$ cat src/rtl/param_op_pipe_if.sv
// Operand/result bundle for param_op_pipe: the master side drives the operand and
// opcode, the slave side returns the registered result, valid and overflow flag.
interface param_op_pipe_if #(
    parameter int WIDTH = 8
);
    logic [WIDTH-1:0] in;
    logic             in_valid;
    logic [2:0]       op;
    logic [WIDTH:0]   out;
    logic             out_valid;
    logic             ovf;

    modport master (
        output in, in_valid, op,
        input  out, out_valid, ovf
    );

    modport slave (
        input  in, in_valid, op,
        output out, out_valid, ovf
    );
endinterface

$ cat src/rtl/param_op_pipe.sv
// Buffered operand pipeline with eight unbuffered opcodes and a registered result.
// Define PARAM_OP_PIPE_ACC_EN to enable saturating accumulate, running max and ovf.
module param_op_pipe #(
    parameter int             WIDTH    = 8,
    parameter int             IN_DEPTH = 1,
    parameter logic [WIDTH:0] ADD_K    = (WIDTH+1)'(2)
) (
    input logic              clock,
    input logic              reset_n,
    param_op_pipe_if.slave   bus
);

    typedef enum logic [2:0] {
        OP_PASS = 3'd0,
        OP_ADD  = 3'd1,
        OP_SHL  = 3'd2,
        OP_POP  = 3'd3,
        OP_SHR  = 3'd4,
        OP_ACC  = 3'd5,
        OP_MAX  = 3'd6,
        OP_CLR  = 3'd7
    } op_e;

    localparam logic [WIDTH:0] RES_MAX = {(WIDTH+1){1'b1}};

    logic [WIDTH-1:0]    buf_data_q [IN_DEPTH];
    logic [IN_DEPTH-1:0] buf_valid_q;

    logic [WIDTH-1:0] d;
    logic             dv;
    logic [WIDTH:0]   d_ext;
    logic [WIDTH:0]   pop_cnt;
    op_e              op_cur;

    logic [WIDTH:0] out_q, out_d;
    logic           out_valid_q, out_valid_d;

    // Input buffer: the operand and its valid bit shift together.
    // NOTE: every stage is cleared by reset, so stale data can never surface
    // as a valid operand after reset is released.
    always_ff @(posedge clock) begin
        if (!reset_n) begin
            for (int i = 0; i < IN_DEPTH; i++) begin
                buf_data_q[i] <= '0;
            end
            buf_valid_q <= '0;
        end else begin
            buf_data_q[0]  <= bus.in;
            buf_valid_q[0] <= bus.in_valid;
            for (int i = 1; i < IN_DEPTH; i++) begin
                buf_data_q[i]  <= buf_data_q[i-1];
                buf_valid_q[i] <= buf_valid_q[i-1];
            end
        end
    end

    assign d      = buf_data_q[IN_DEPTH-1];
    assign dv     = buf_valid_q[IN_DEPTH-1];
    assign d_ext  = {1'b0, d};
    assign op_cur = op_e'(bus.op);

    always_comb begin
        pop_cnt = '0;
        for (int i = 0; i < WIDTH; i++) begin
            pop_cnt = pop_cnt + (WIDTH+1)'(d[i]);
        end
    end

`ifdef PARAM_OP_PIPE_ACC_EN
    logic               ovf_q, ovf_d;
    logic [WIDTH+1:0]   acc_sum;

    // One extra bit on the sum so saturation can be detected before truncation.
    assign acc_sum = {1'b0, out_q} + {2'b00, d};

    // NOTE: every output of this block gets a default first, so no path
    // through the case can infer a latch.
    always_comb begin
        out_d       = out_q;
        ovf_d       = ovf_q;
        out_valid_d = 1'b0;
        if (dv) begin
            out_valid_d = 1'b1;
            case (op_cur)
                OP_PASS: out_d = d_ext;
                OP_ADD:  out_d = d_ext + ADD_K;
                OP_SHL:  out_d = {d, 1'b0};
                OP_POP:  out_d = pop_cnt;
                OP_SHR:  out_d = {2'b00, d[WIDTH-1:1]};
                OP_ACC: begin
                    if (acc_sum > {1'b0, RES_MAX}) begin
                        out_d = RES_MAX;
                        ovf_d = 1'b1;
                    end else begin
                        out_d = acc_sum[WIDTH:0];
                    end
                end
                OP_MAX:  out_d = (d_ext > out_q) ? d_ext : out_q;
                OP_CLR: begin
                    out_d = '0;
                    ovf_d = 1'b0;
                end
                default: out_d = d_ext;
            endcase
        end
    end

    always_ff @(posedge clock) begin
        if (!reset_n) begin
            ovf_q <= 1'b0;
        end else begin
            ovf_q <= ovf_d;
        end
    end

    assign bus.ovf = ovf_q;
`else
    always_comb begin
        out_d       = out_q;
        out_valid_d = 1'b0;
        if (dv) begin
            out_valid_d = 1'b1;
            case (op_cur)
                OP_PASS: out_d = d_ext;
                OP_ADD:  out_d = d_ext + ADD_K;
                OP_SHL:  out_d = {d, 1'b0};
                OP_POP:  out_d = pop_cnt;
                OP_SHR:  out_d = {2'b00, d[WIDTH-1:1]};
                OP_ACC:  out_d = d_ext;
                OP_MAX:  out_d = d_ext;
                OP_CLR:  out_d = '0;
                default: out_d = d_ext;
            endcase
        end
    end

    assign bus.ovf = 1'b0;
`endif

    // NOTE: state registers use non-blocking assignments so every register
    // samples its next value from the same pre-edge snapshot.
    always_ff @(posedge clock) begin
        if (!reset_n) begin
            out_q       <= '0;
            out_valid_q <= 1'b0;
        end else begin
            out_q       <= out_d;
            out_valid_q <= out_valid_d;
        end
    end

    assign bus.out       = out_q;
    assign bus.out_valid = out_valid_q;

endmodule

$ cat src/flat_wrapper.sv
// flat-port wrapper written by rule: the top's interface ports become plain ports
module param_op_pipe_flat 
#(
    parameter int             WIDTH    = 8,
    parameter int             IN_DEPTH = 1,
    parameter logic [WIDTH:0] ADD_K    = (WIDTH+1)'(2)
)
  (clock, reset_n, bus_in, bus_in_valid, bus_op, bus_out, bus_out_valid, bus_ovf);
  param_op_pipe_if #(.WIDTH(WIDTH)) bus_i ();
  input logic clock;
  input logic reset_n;
  input wire logic [$bits(bus_i.in)-1:0] bus_in;
  input wire logic [$bits(bus_i.in_valid)-1:0] bus_in_valid;
  input wire logic [$bits(bus_i.op)-1:0] bus_op;
  output wire logic [$bits(bus_i.out)-1:0] bus_out;
  output wire logic [$bits(bus_i.out_valid)-1:0] bus_out_valid;
  output wire logic [$bits(bus_i.ovf)-1:0] bus_ovf;
  assign bus_i.in = bus_in;
  assign bus_i.in_valid = bus_in_valid;
  assign bus_i.op = bus_op;
  assign bus_out = bus_i.out;
  assign bus_out_valid = bus_i.out_valid;
  assign bus_ovf = bus_i.ovf;
  param_op_pipe #(.WIDTH(WIDTH), .IN_DEPTH(IN_DEPTH), .ADD_K(ADD_K)) u_core (.clock(clock), .reset_n(reset_n), .bus(bus_i));
endmodule
$ cat config.mk
export PLATFORM = asap7
export DESIGN_NAME = param_op_pipe_flat
export DESIGN_NICKNAME = d
export VERILOG_FILES = /design/src/rtl/param_op_pipe_if.sv /design/src/rtl/param_op_pipe.sv /design/src/flat_wrapper.sv
export SDC_FILE = /design/constraint.sdc
export NUM_CORES = 1
export LEC_CHECK = 0
export BUFFER_PORTS_ARGS = -buffer_cell BUFx2_ASAP7_75t_R
export CAP_MARGIN = 20
export CORE_ASPECT_RATIO = 0.9
export CORE_MARGIN = 1
export CORE_UTILIZATION = 50
export CORNER = BC
export DETAILED_ROUTE_END_ITERATION = 8
export GPL_ROUTABILITY_DRIVEN = 0
export GPL_TIMING_DRIVEN = 0
export PLACE_DENSITY = 0.79
export SETUP_SLACK_MARGIN = 15.0
export SLEW_MARGIN = 30
export SYNTH_ARGS = -nofsm -noshare
export SYNTH_HDL_FRONTEND = slang
export SYNTH_SLANG_ARGS = --single-unit
export TNS_END_PERCENT = 5
$ cat constraint.sdc
# times in ps, capacitances in fF
create_clock -name clock -period 680 [get_ports clock]
set_input_delay 136 -clock clock [delete_from_list [all_inputs] [get_ports clock]]
set_output_delay 136 -clock clock [all_outputs]
set_load 1 [all_outputs]
==> flow_summary.json, run 1 <==
{
  "status": "finished clean",
  "drive_above_1_share": 0.4474,
  "start_util": 0.5313,
  "dp_slack_ps": 339.5,
  "setup_slack_ps": 340.5,
  "fin_worst_skew_ps": 2.045,
  "crit_arrival_ps": 367,
  "m2_usage": 0.1307,
  "critical_path_buf_inv_count": 2,
  "placedCellCount": 228,
  "hold_viol_final": 0,
  "switching_share": 0.2870,
  "ys_seq_area_frac": 0.2815,
  "cp_cell_sequence": "XOR2x2 -> FAx1 -> INVx1 -> FAx1 -> INVx1 -> FAx1 -> OR5x1 -> NAND2x1 -> AO221x1 -> OA21x2",
  "grt_pass1_wl_um": 593,
  "timing.final.crit_period_ps": 339.5,
  "clk_latency_ps": 34,
  "port_buffers": 22,
  "crit_top_cell": "FAx1",
  "drv_slew": 0,
  "io_pins": 25,
  "p_leak_nw": 14.20,
  "final_util": 0.6198,
  "nets": 208,
  "fin_cells": 232,
  "period_share": 0.4993,
  "pwr-share-seq": 0.426,
  "die_x_um": 8.613,
  "total_power_uw": 108.3,
  "cts.repair.resized": 0,
  "crit_family": "adder cells",
  "ctsHoldBuffers": 0,
  "cpPeakStageDelay_ps": 59,
  "syn_avg_cell_area_um2": 0.1200,
  "yosysTopAreaCell": "DFFHQNx1",
  "viasPerCell": 6.478,
  "cts_htree_levels": 1,
  "syn_inst": 164,
  "ys_warn_count": 1,
  "ys_types": 31,
  "crit_path_start_kind": "flip-flop",
  "power_density_mw_per_mm2": 4716,
  "cts.sink_count": 19,
  "grt_max_degree": 12,
  "clockBufferDepth": 2,
  "timing.fmax_mhz": 2945,
  "insertedDiodeCount": 0,
  "die_y_um": 7.952,
  "grt_usage": 0.06591,
  "r2r_start": "u_core.buf_data_q[0][0]$_SDFF_PN0_",
  "clockRootBuffer": "BUFx2",
  "crit_path_max_fanout": 7,
  "area_growth_pct": 16.67,
  "critPathSlowestCell": "FAx1",
  "nFillCells": 203,
  "setup_viol": 0,
  "grt_overflow": 0,
  "wl_per_cell_um": 1.500,
  "setup.worst_path.start": "u_core.buf_data_q[0][0]$_SDFF_PN0_",
  "synth_area_leaders": "DFFHQNx1, OA21x2, INVx1, AND2x2, AO221x1",
  "place_hpwl_um": 289,
  "use_m3": 0.1468,
  "ys_seq_elements": 19,
  "worst_pin_slew_ps": 80.25,
  "fin_setup_tns_ps": 0,
  "cap_violations": 0,
  "synth_top_area_frac": 0.2815,
  "slew_headroom": 0.7492,
  "clk_pin_slew_ps": 24,
  "top_usage_layer": "M3",
  "firstDrtPassIters": 3,
  "hold_class": "reg2reg",
  "hp-start": "u_core.bus.out[6]$_SDFFE_PN0P_",
  "grt_pass1_vias": 1439,
  "rsz0062_at_grt": "no",
  "p_int_uw": 77.21,
  "cts_made_buffers": 3,
  "dieArea_um2": 68.49,
  "synth_nets": 181,
  "end_kind": "flip-flop",
  "drcViolationCount": 0,
  "path_class": "reg2reg",
  "combinationalPowerShare": 0.304,
  "core_um2": 37.05,
  "required_ps": 707,
  "m4_usage": 0.03055,
  "ir_drop_mv": 1.483,
  "routed_wl_um": 348,
  "syn-cell-area_um2": 19.68,
  "cts_setup_buffers": 0,
  "ant_nets": 0,
  "cts_tree": "built",
  "switchingPower_uw": 31.08,
  "dr_total_vias": 1503,
  "clkPwrFrac": 0.270,
  "first_iter_violations": 62,
  "rows": 21
}
[cells by family (layout without fill, tap and decap cells)]
kind of cell / after synthesis / count (layout) / synth area share
and+or+nand+nor: 49 / 49 / 0.2341
adders and majority gates: 3 / 3 / 0.03111
DFF: 19 / 19 / 0.2815
other: 1 / 1 / 0.002222
buffers and inverters: 38 / 64 / 0.1044
xor gates and xnor gates: 6 / 6 / 0.04889
AOI/OAI and AO/OA: 48 / 48 / 0.2978
[placed cells by master, fill, tap and decap left out]
cell type,synthesis,final
OA211x2,4,4
TIELOx1,1,1
BUFx4f,1,1
OAI21x1,5,5
OA22x2,2,2
BUFx3,1,1
OR5x1,3,3
AO32x1,1,1
INVx1,29,29
XOR2x2,1,1
OR2x4,3,3
OR4x2,2,2
AND3x1,8,8
AO221x1,6,6
AND2x2,14,14
OAI22x1,2,2
OR4x1,1,1
BUFx12,0,1
FAx1,3,3
BUFx2,6,31
BUFx6f,1,1
DFFHQNx1,19,19
OR2x2,2,2
NAND3x1,1,1
OR3x1,7,7
NAND2x1,5,5
AO21x1,7,7
XNOR2x2,5,5
AOI221x1,4,4
NOR2x1,3,3
OA222x2,1,1
OA21x2,16,16
[metal layers]
| layer | up-vias | wire length [um] |
|---|---|---|
| M3 | 89 | 175 |
| M7 | - | 0 |
| M5 | 0 | 8 |
| M6 | 0 | 0 |
| M2 | 792 | 121 |
| M4 | 13 | 42 |
| M1 | 609 | - |
[stage by stage]
stage               cell area [um^2]  hold slack [ps]
finish                         22.96            41.93
global route                   22.96            44.15
CTS                            22.96            42.18
detailed placement             22.51            41.41
global placement               22.51            41.10
floorplan                      19.68            39.48
[power groups by stage]
stage / Clock, mW / Combinational [mW] / Sequential (mW)
after floorplan: 0 / 0.0274 / 0.0474
after global placement: 0 / 0.0324 / 0.0477
after detailed placement: 0 / 0.0329 / 0.0477
after CTS: 0.0294 / 0.0329 / 0.0461
after global routing: 0.0307 / 0.0342 / 0.0462
final: 0.0292 / 0.0330 / 0.0461
[cell type report]
class                      instances  area [um^2]  area share
multi-input combinational        106        12.04      0.5244
sequential                        19        5.540      0.2413
timing repair buffer              22        1.604     0.06984
inverter                          29        1.268     0.05524
tap                               42        1.225     0.05333
buffer                             9       0.7873     0.03429
clock buffer                       4       0.4520     0.01968
tie                                1      0.04374    0.001905
[cell usage after synthesis]
master    count
INVx1        29
DFFHQNx1     19
OA21x2       16
AND2x2       14
AND3x1        8
AO21x1        7
OR3x1         7
AO221x1       6
BUFx2         6
NAND2x1       5
OAI21x1       5
XNOR2x2       5
AOI221x1      4
OA211x2       4
FAx1          3
NOR2x1        3
OR2x4         3
OR5x1         3
OA22x2        2
OAI22x1       2
OR2x2         2
OR4x2         2
AO32x1        1
BUFx3         1
BUFx4f        1
BUFx6f        1
NAND3x1       1
OA222x2       1
OR4x1         1
TIELOx1       1
XOR2x2        1
[path summary, 6_finish.rpt]
check / endpoint / slack (ps) / cells after the start
worst max-delay path: u_core.bus.out[3]$_SDFFE_PN0P_ / 340 / 10
worst min-delay path: u_core.bus.out[6]$_SDFFE_PN0P_ / 42 / 1
worst max register to register: u_core.bus.out[3]$_SDFFE_PN0P_ / 340 / 10
worst min register to register: u_core.bus.out[6]$_SDFFE_PN0P_ / 42 / 1
[registers in the layout (all words and copies together) (netlist names)]
register and cells:
u_core.bus.out_valid 1, u_core.bus.out 9, u_core.buf_valid_q 1, u_core.buf_data_q 8
No activity file was read; power rests on OpenSTA's default activity.
==> run 2: changes to the inputs <==
==> constraint.sdc (replaced) <==
# times in ps, capacitances in fF
create_clock -name clock -period 330 [get_ports clock]
set_input_delay 66 -clock clock [delete_from_list [all_inputs] [get_ports clock]]
set_output_delay 66 -clock clock [all_outputs]
set_load 1 [all_outputs]
==> run 2 against run 1 <==
  * Global-route usage rose by 0.46 points
  * Hold slack got worse by 1.9 ps
  * Sequential share of layout area fell by 0.79 points
  * Clock power rose by 110%
  * Utilization rose by 2.4 points
  * Largest cell class unchanged
  * Wire length rose by 10%
  * Critical path type unchanged
  * Combinational power rose by 120%
  * Clock skew rose by 0.49 ps
  * Total power rose by 110%
  * Design area rose by 3.9%
  * Non-clock buffer count rose by 10
  * Critical path depth did not move
==> flow_summary.json, run 2 (synthesis results as in run 1) <==
{
  "clkPwrFrac": 0.264,
  "r2r_start": "u_core.buf_data_q[0][2]$_SDFF_PN0_",
  "grt_pass1_vias": 1495,
  "placedCellCount": 228,
  "path_class": "reg2reg",
  "cts_htree_levels": 1,
  "core_um2": 37.05,
  "start_util": 0.5313,
  "r2r_cells": 10,
  "wl_m3_um": 193,
  "wl_per_cell_um": 1.587,
  "ctsHoldBuffers": 0,
  "cap_violations": 0,
  "grt_usage": 0.07051,
  "grt_max_degree": 12,
  "mostFrequentLayoutCells": "BUFx2, INVx1, DFFHQNx1",
  "setup_viol": 0,
  "final_common_cell": "BUFx2",
  "hp-start": "bus_in_valid",
  "p_leak_nw": 15.24,
  "end_kind": "flip-flop",
  "clk_pin_slew_ps": 24,
  "place_hpwl_um": 296.3,
  "die_x_um": 8.613,
  "rows": 21,
  "fin_worst_skew_ps": 2.531,
  "clockRootBuffer": "BUFx2",
  "p_int_uw": 163.5,
  "drv_slew": 0,
  "slew_headroom": 0.8369,
  "drive_above_1_share": 0.4850,
  "ant_nets": 0,
  "dr_total_vias": 1577,
  "area_growth_pct": 21.26,
  "hold_class": "in2reg",
  "cts_made_buffers": 3,
  "final_util": 0.6442,
  "timing.final.crit_period_ps": 303.8,
  "fin_cells": 242,
  "insertedDiodeCount": 0,
  "switching_share": 0.2867,
  "wl_m4_um": 51,
  "power_density_mw_per_mm2": 9602,
  "largest_reg_flops": 9,
  "drcViolationCount": 0,
  "grt_overflow": 0,
  "r2r_slack_ps": 26,
  "combinationalPowerShare": 0.322,
  "clockBufferDepth": 2,
  "nets": 218,
  "r2r-end": "u_core.bus.out[3]$_SDFFE_PN0P_",
  "die_y_um": 7.952,
  "viasPerCell": 6.517,
  "port_buffers": 22,
  "crit_path_start_kind": "flip-flop",
  "required_ps": 358,
  "grt_pass1_wl_um": 615,
  "ir_drop_mv": 3.099,
  "switchingPower_uw": 65.69,
  "firstDrtPassIters": 4,
  "fin_setup_tns_ps": 0,
  "cts_tree": "built",
  "pwr-share-seq": 0.414,
  "io_pins": 25,
  "period_share": 0.9206,
  "crit_path_max_fanout": 7,
  "worst_pin_slew_ps": 52.19,
  "timing.fmax_mhz": 3292,
  "status": "finished clean",
  "crit_arrival_ps": 332,
  "dieArea_um2": 68.49,
  "first_iter_violations": 37,
  "rsz0062_at_grt": "no",
  "hold_depth": 2,
  "wl_m2_um": 125,
  "hold_viol_final": 0,
  "min_to": "u_core.buf_valid_q$_SDFF_PN0_",
  "routed_wl_um": 384,
  "cts.sink_count": 19,
  "total_power_uw": 229.2,
  "clk_latency_ps": 34
}
## run 2: cell count changes in the layout (fill, tap and decap cells not counted), sizes merged
cell | previous run | this run
BUF | 35 | 45
## run 2: worst max-delay path, cell delays in order, from the launching register on
cell      delay [ps]
DFFHQNx1          56
INVx1             23
FAx1              38
INVx1             12
FAx1              38
INVx1             14
FAx1              25
OR5x1             41
NAND2x1           13
AO221x1           21
OA21x2            16
## run 2: timing repair
action,4_1_cts,5_1_grt
gates resized for setup,1,1
setup buffers,3,7
pin swaps,4,3
cloned,0,0
setup endpoints to repair,4,2
## run 2: routing by layer
metal	share of wire	vias up	GRT usage
M1	-	629	-
M6	0	0	0
M4	0.13	21	0.02879
M2	0.33	805	0.1353
M5	0.034	0	0.02013
M7	0	-	0
M3	0.50	122	0.1581
## run 2: layout make-up
type                            count  area [um^2]
Fill cell                         192        13.18
Multi-Input combinational cell    106        12.04
Sequential cell                    19        5.570
Timing Repair Buffer               32        2.479
Inverter                           29        1.268
Tap cell                           42        1.225
Buffer                              9       0.7873
Clock buffer                        4       0.4520
Tie cell                            1      0.04374
## run 2: power groups by stage
stage	clock network [mW]	registers, mW	logic, mW
final	0.0605	0.0949	0.0738
after global routing	0.0636	0.0952	0.0768
after CTS	0.0615	0.0950	0.0705
after detailed placement	0	0.0982	0.0678
after global placement	0	0.0982	0.0666
after floorplan	0	0.0977	0.0565
## run 2: through the flow
step	hold WS, ps	instance area (um^2)	setup WS, ps
2_1_floorplan	39.48	19.68	9.565
3_3_place_gp	41.04	22.51	-4.154
3_5_place_dp	40.53	22.51	-13.71
4_1_cts	39.66	23.24	16.47
5_1_grt	38.79	23.87	14.76
6_report	40.07	23.87	26.21
## run 2: worst max-delay path by stage
stage | from | cells after the start | endpoint
floorplan | u_core.buf_data_q[0][1]$_SDFF_PN0_ | 11 | u_core.bus.out[3]$_SDFFE_PN0P_
global placement | u_core.buf_data_q[0][0]$_SDFF_PN0_ | 10 | u_core.bus.out[3]$_SDFFE_PN0P_
detailed placement | u_core.buf_data_q[0][1]$_SDFF_PN0_ | 11 | u_core.bus.out[3]$_SDFFE_PN0P_
CTS | u_core.buf_data_q[0][1]$_SDFF_PN0_ | 11 | u_core.bus.out[3]$_SDFFE_PN0P_
global route | u_core.buf_data_q[0][2]$_SDFF_PN0_ | 10 | u_core.bus.out[3]$_SDFFE_PN0P_
finish | u_core.buf_data_q[0][2]$_SDFF_PN0_ | 10 | u_core.bus.out[3]$_SDFFE_PN0P_
==> run 3: changes to the inputs <==
--- a/config.mk
+++ b/config.mk
@@ -6,17 +6,16 @@
 export NUM_CORES = 1
 export LEC_CHECK = 0
 export BUFFER_PORTS_ARGS = -buffer_cell BUFx2_ASAP7_75t_R
-export CAP_MARGIN = 20
 export CORE_ASPECT_RATIO = 0.9
 export CORE_MARGIN = 1
-export CORE_UTILIZATION = 50
+export CORE_UTILIZATION = 56
 export CORNER = BC
 export DETAILED_ROUTE_END_ITERATION = 8
 export GPL_ROUTABILITY_DRIVEN = 0
 export GPL_TIMING_DRIVEN = 0
-export PLACE_DENSITY = 0.79
+export PLACE_DENSITY = 0.86
 export SETUP_SLACK_MARGIN = 15.0
-export SLEW_MARGIN = 30
+export SLEW_MARGIN = 20
 export SYNTH_ARGS = -nofsm -noshare
 export SYNTH_HDL_FRONTEND = slang
 export SYNTH_SLANG_ARGS = --single-unit
==> run 3 against run 2 <==
  * Wire length shrank 3.9%
  * Utilization grew 5.3 points
  * Sequential power is essentially flat
  * Combinational power shrank 3.7%
  * Final cell count shrank 3.7%
  * Clock skew is essentially flat
  * Hold slack lost 0.34 ps
  * Non-clock buffer count shrank 7
  * Fmax shrank 0.30%
  * Sequential cell count is the same
  * Total power grew 8.5%
  * Via count shrank 1.4%
  * Largest power group unchanged
  * Largest cell class unchanged
==> flow_summary.json, run 3 (synthesis results as in run 1) <==
{
  "fin_area_um2": 23.37,
  "cts_tree": "built",
  "p_leak_nw": 14.72,
  "placedCellCount": 226,
  "setup_viol": 0,
  "grt_pass1_wl_um": 629,
  "cp_cell_sequence": "BUFx6f -> XOR2x2 -> FAx1 -> INVx1 -> FAx1 -> INVx1 -> FAx1 -> OR5x1 -> NAND2x1 -> AO221x1 -> OA21x2",
  "drcViolationCount": 0,
  "timing.final.crit_period_ps": 304.7,
  "die_x_um": 8.249,
  "start_util": 0.5870,
  "cts_made_buffers": 3,
  "io_pins": 25,
  "final_common_cell": "BUFx2",
  "routed_wl_um": 369,
  "cts.repair.resized": 0,
  "critPathSlowestCell": "DFFHQNx1",
  "ir_drop_mv": 3.874,
  "hold_viol_final": 0,
  "cpPeakStageDelay_ps": 42,
  "insertedDiodeCount": 0,
  "drive_above_1_share": 0.4560,
  "drv_slew": 0,
  "firstDrtPassIters": 4,
  "end_kind": "flip-flop",
  "slew_headroom": 0.8611,
  "crit_path_max_fanout": 10,
  "required_ps": 358,
  "viasPerCell": 6.674,
  "total_power_uw": 248.6,
  "clk_latency_ps": 35,
  "fin_worst_skew_ps": 2.493,
  "power_density_mw_per_mm2": 10640,
  "crit_path_start_kind": "flip-flop",
  "grt_usage": 0.07680,
  "clockRootBuffer": "BUFx2",
  "ctsHoldBuffers": 0,
  "grt_overflow": 0,
  "clockBufferDepth": 2,
  "grt_max_degree": 13,
  "worst_pin_slew_ps": 44.45,
  "cap_violations": 0,
  "path_class": "reg2reg",
  "hold_slack_ps": 39.73,
  "clk_pin_slew_ps": 26,
  "area_growth_pct": 18.74,
  "nFillCells": 174,
  "wl_per_cell_um": 1.584,
  "fin_cells": 233,
  "rsz0062_at_grt": "no",
  "ant_nets": 0,
  "cts.sink_count": 19,
  "grt_pass1_vias": 1452,
  "nets": 211,
  "mostFrequentLayoutCells": "BUFx2, INVx1, DFFHQNx1",
  "status": "finished clean",
  "dieArea_um2": 62.89,
  "rows": 20,
  "core_um2": 33.53,
  "die_y_um": 7.624,
  "crit_top_cell": "FAx1",
  "period_share": 0.9233,
  "wl_m4_um": 46,
  "place_hpwl_um": 291.5,
  "first_iter_violations": 43,
  "wl_m3_um": 197,
  "largest_reg_flops": 9,
  "crit_arrival_ps": 333,
  "dr_total_vias": 1555,
  "port_buffers": 22,
  "cts_htree_levels": 1,
  "dpl_cell_area_um2": 22.45,
  "fin_setup_tns_ps": 0,
  "timing.fmax_mhz": 3282,
  "hold_class": "in2reg",
  "wl_m2_um": 118
}
## run 3: changes by cell type in the layout (fill, tap and decap cells not counted)
cell,previous run,this run
DFFHQNx2,2,0
BUFx24,0,1
BUFx12,1,0
BUFx3,11,4
DFFHQNx1,17,19
## run 3: through the flow
step,worst slack [ps],utilization
floorplan,9.565,-
detailed placement,-9.817,0.6696
CTS,20.99,0.6943
finish,25.30,0.6970
global route,13.43,0.6970
global placement,-2.476,0.6696
## run 3: worst max-delay path: cells and delay by family, from the launching register on
kind	cells	cell delay [ps]
fa+ha+maj	3	92
simple gates	2	52
buf+inv	3	45
flops	1	42
compound gates	2	37
xor+xnor	1	28
## run 3: final timing paths
path | start | end | slack [ps] | cells after the start
min | bus_in_valid | u_core.buf_valid_q$_SDFF_PN0_ | 40 | 2
min reg2reg | u_core.bus.out[6]$_SDFFE_PN0P_ | u_core.bus.out[6]$_SDFFE_PN0P_ | 42 | 1
max reg2reg | u_core.buf_data_q[0][1]$_SDFF_PN0_ | u_core.bus.out[3]$_SDFFE_PN0P_ | 25 | 11
max | u_core.buf_data_q[0][1]$_SDFF_PN0_ | u_core.bus.out[3]$_SDFFE_PN0P_ | 25 | 11
## run 3: timing repair
item,in CTS,in global routing
pin swaps,3,2
setup endpoints to repair,4,2
setup buffers,2,1
gates cloned,0,0
## run 3: metal layers
metal  up-vias  share of wire  GRT usage
M1         615              -          -
M2         806           0.32     0.1541
M3         121           0.53     0.1728
M4          13           0.12    0.03567
M5           0          0.014   0.007671
M6           0              0          0
M7           -              0          0
## run 3: power breakdown
part / switching, mW / internal [mW]
sequential: 0.00428 / 0.0908
combinational: 0.0335 / 0.0376
clock: 0.0298 / 0.0526
## run 3: layout make-up
type | count | area, um^2 | share of cell area
Timing Repair Buffer | 25 | 1.866 | 0.07985
Inverter | 29 | 1.268 | 0.05427
Tap cell | 40 | 1.166 | 0.04991
Clock buffer | 4 | 0.6561 | 0.02807
Buffer | 9 | 0.7873 | 0.03369
Sequential cell | 19 | 5.540 | 0.2371
Multi-Input combinational cell | 106 | 12.04 | 0.5153
Tie cell | 1 | 0.04374 | 0.001871
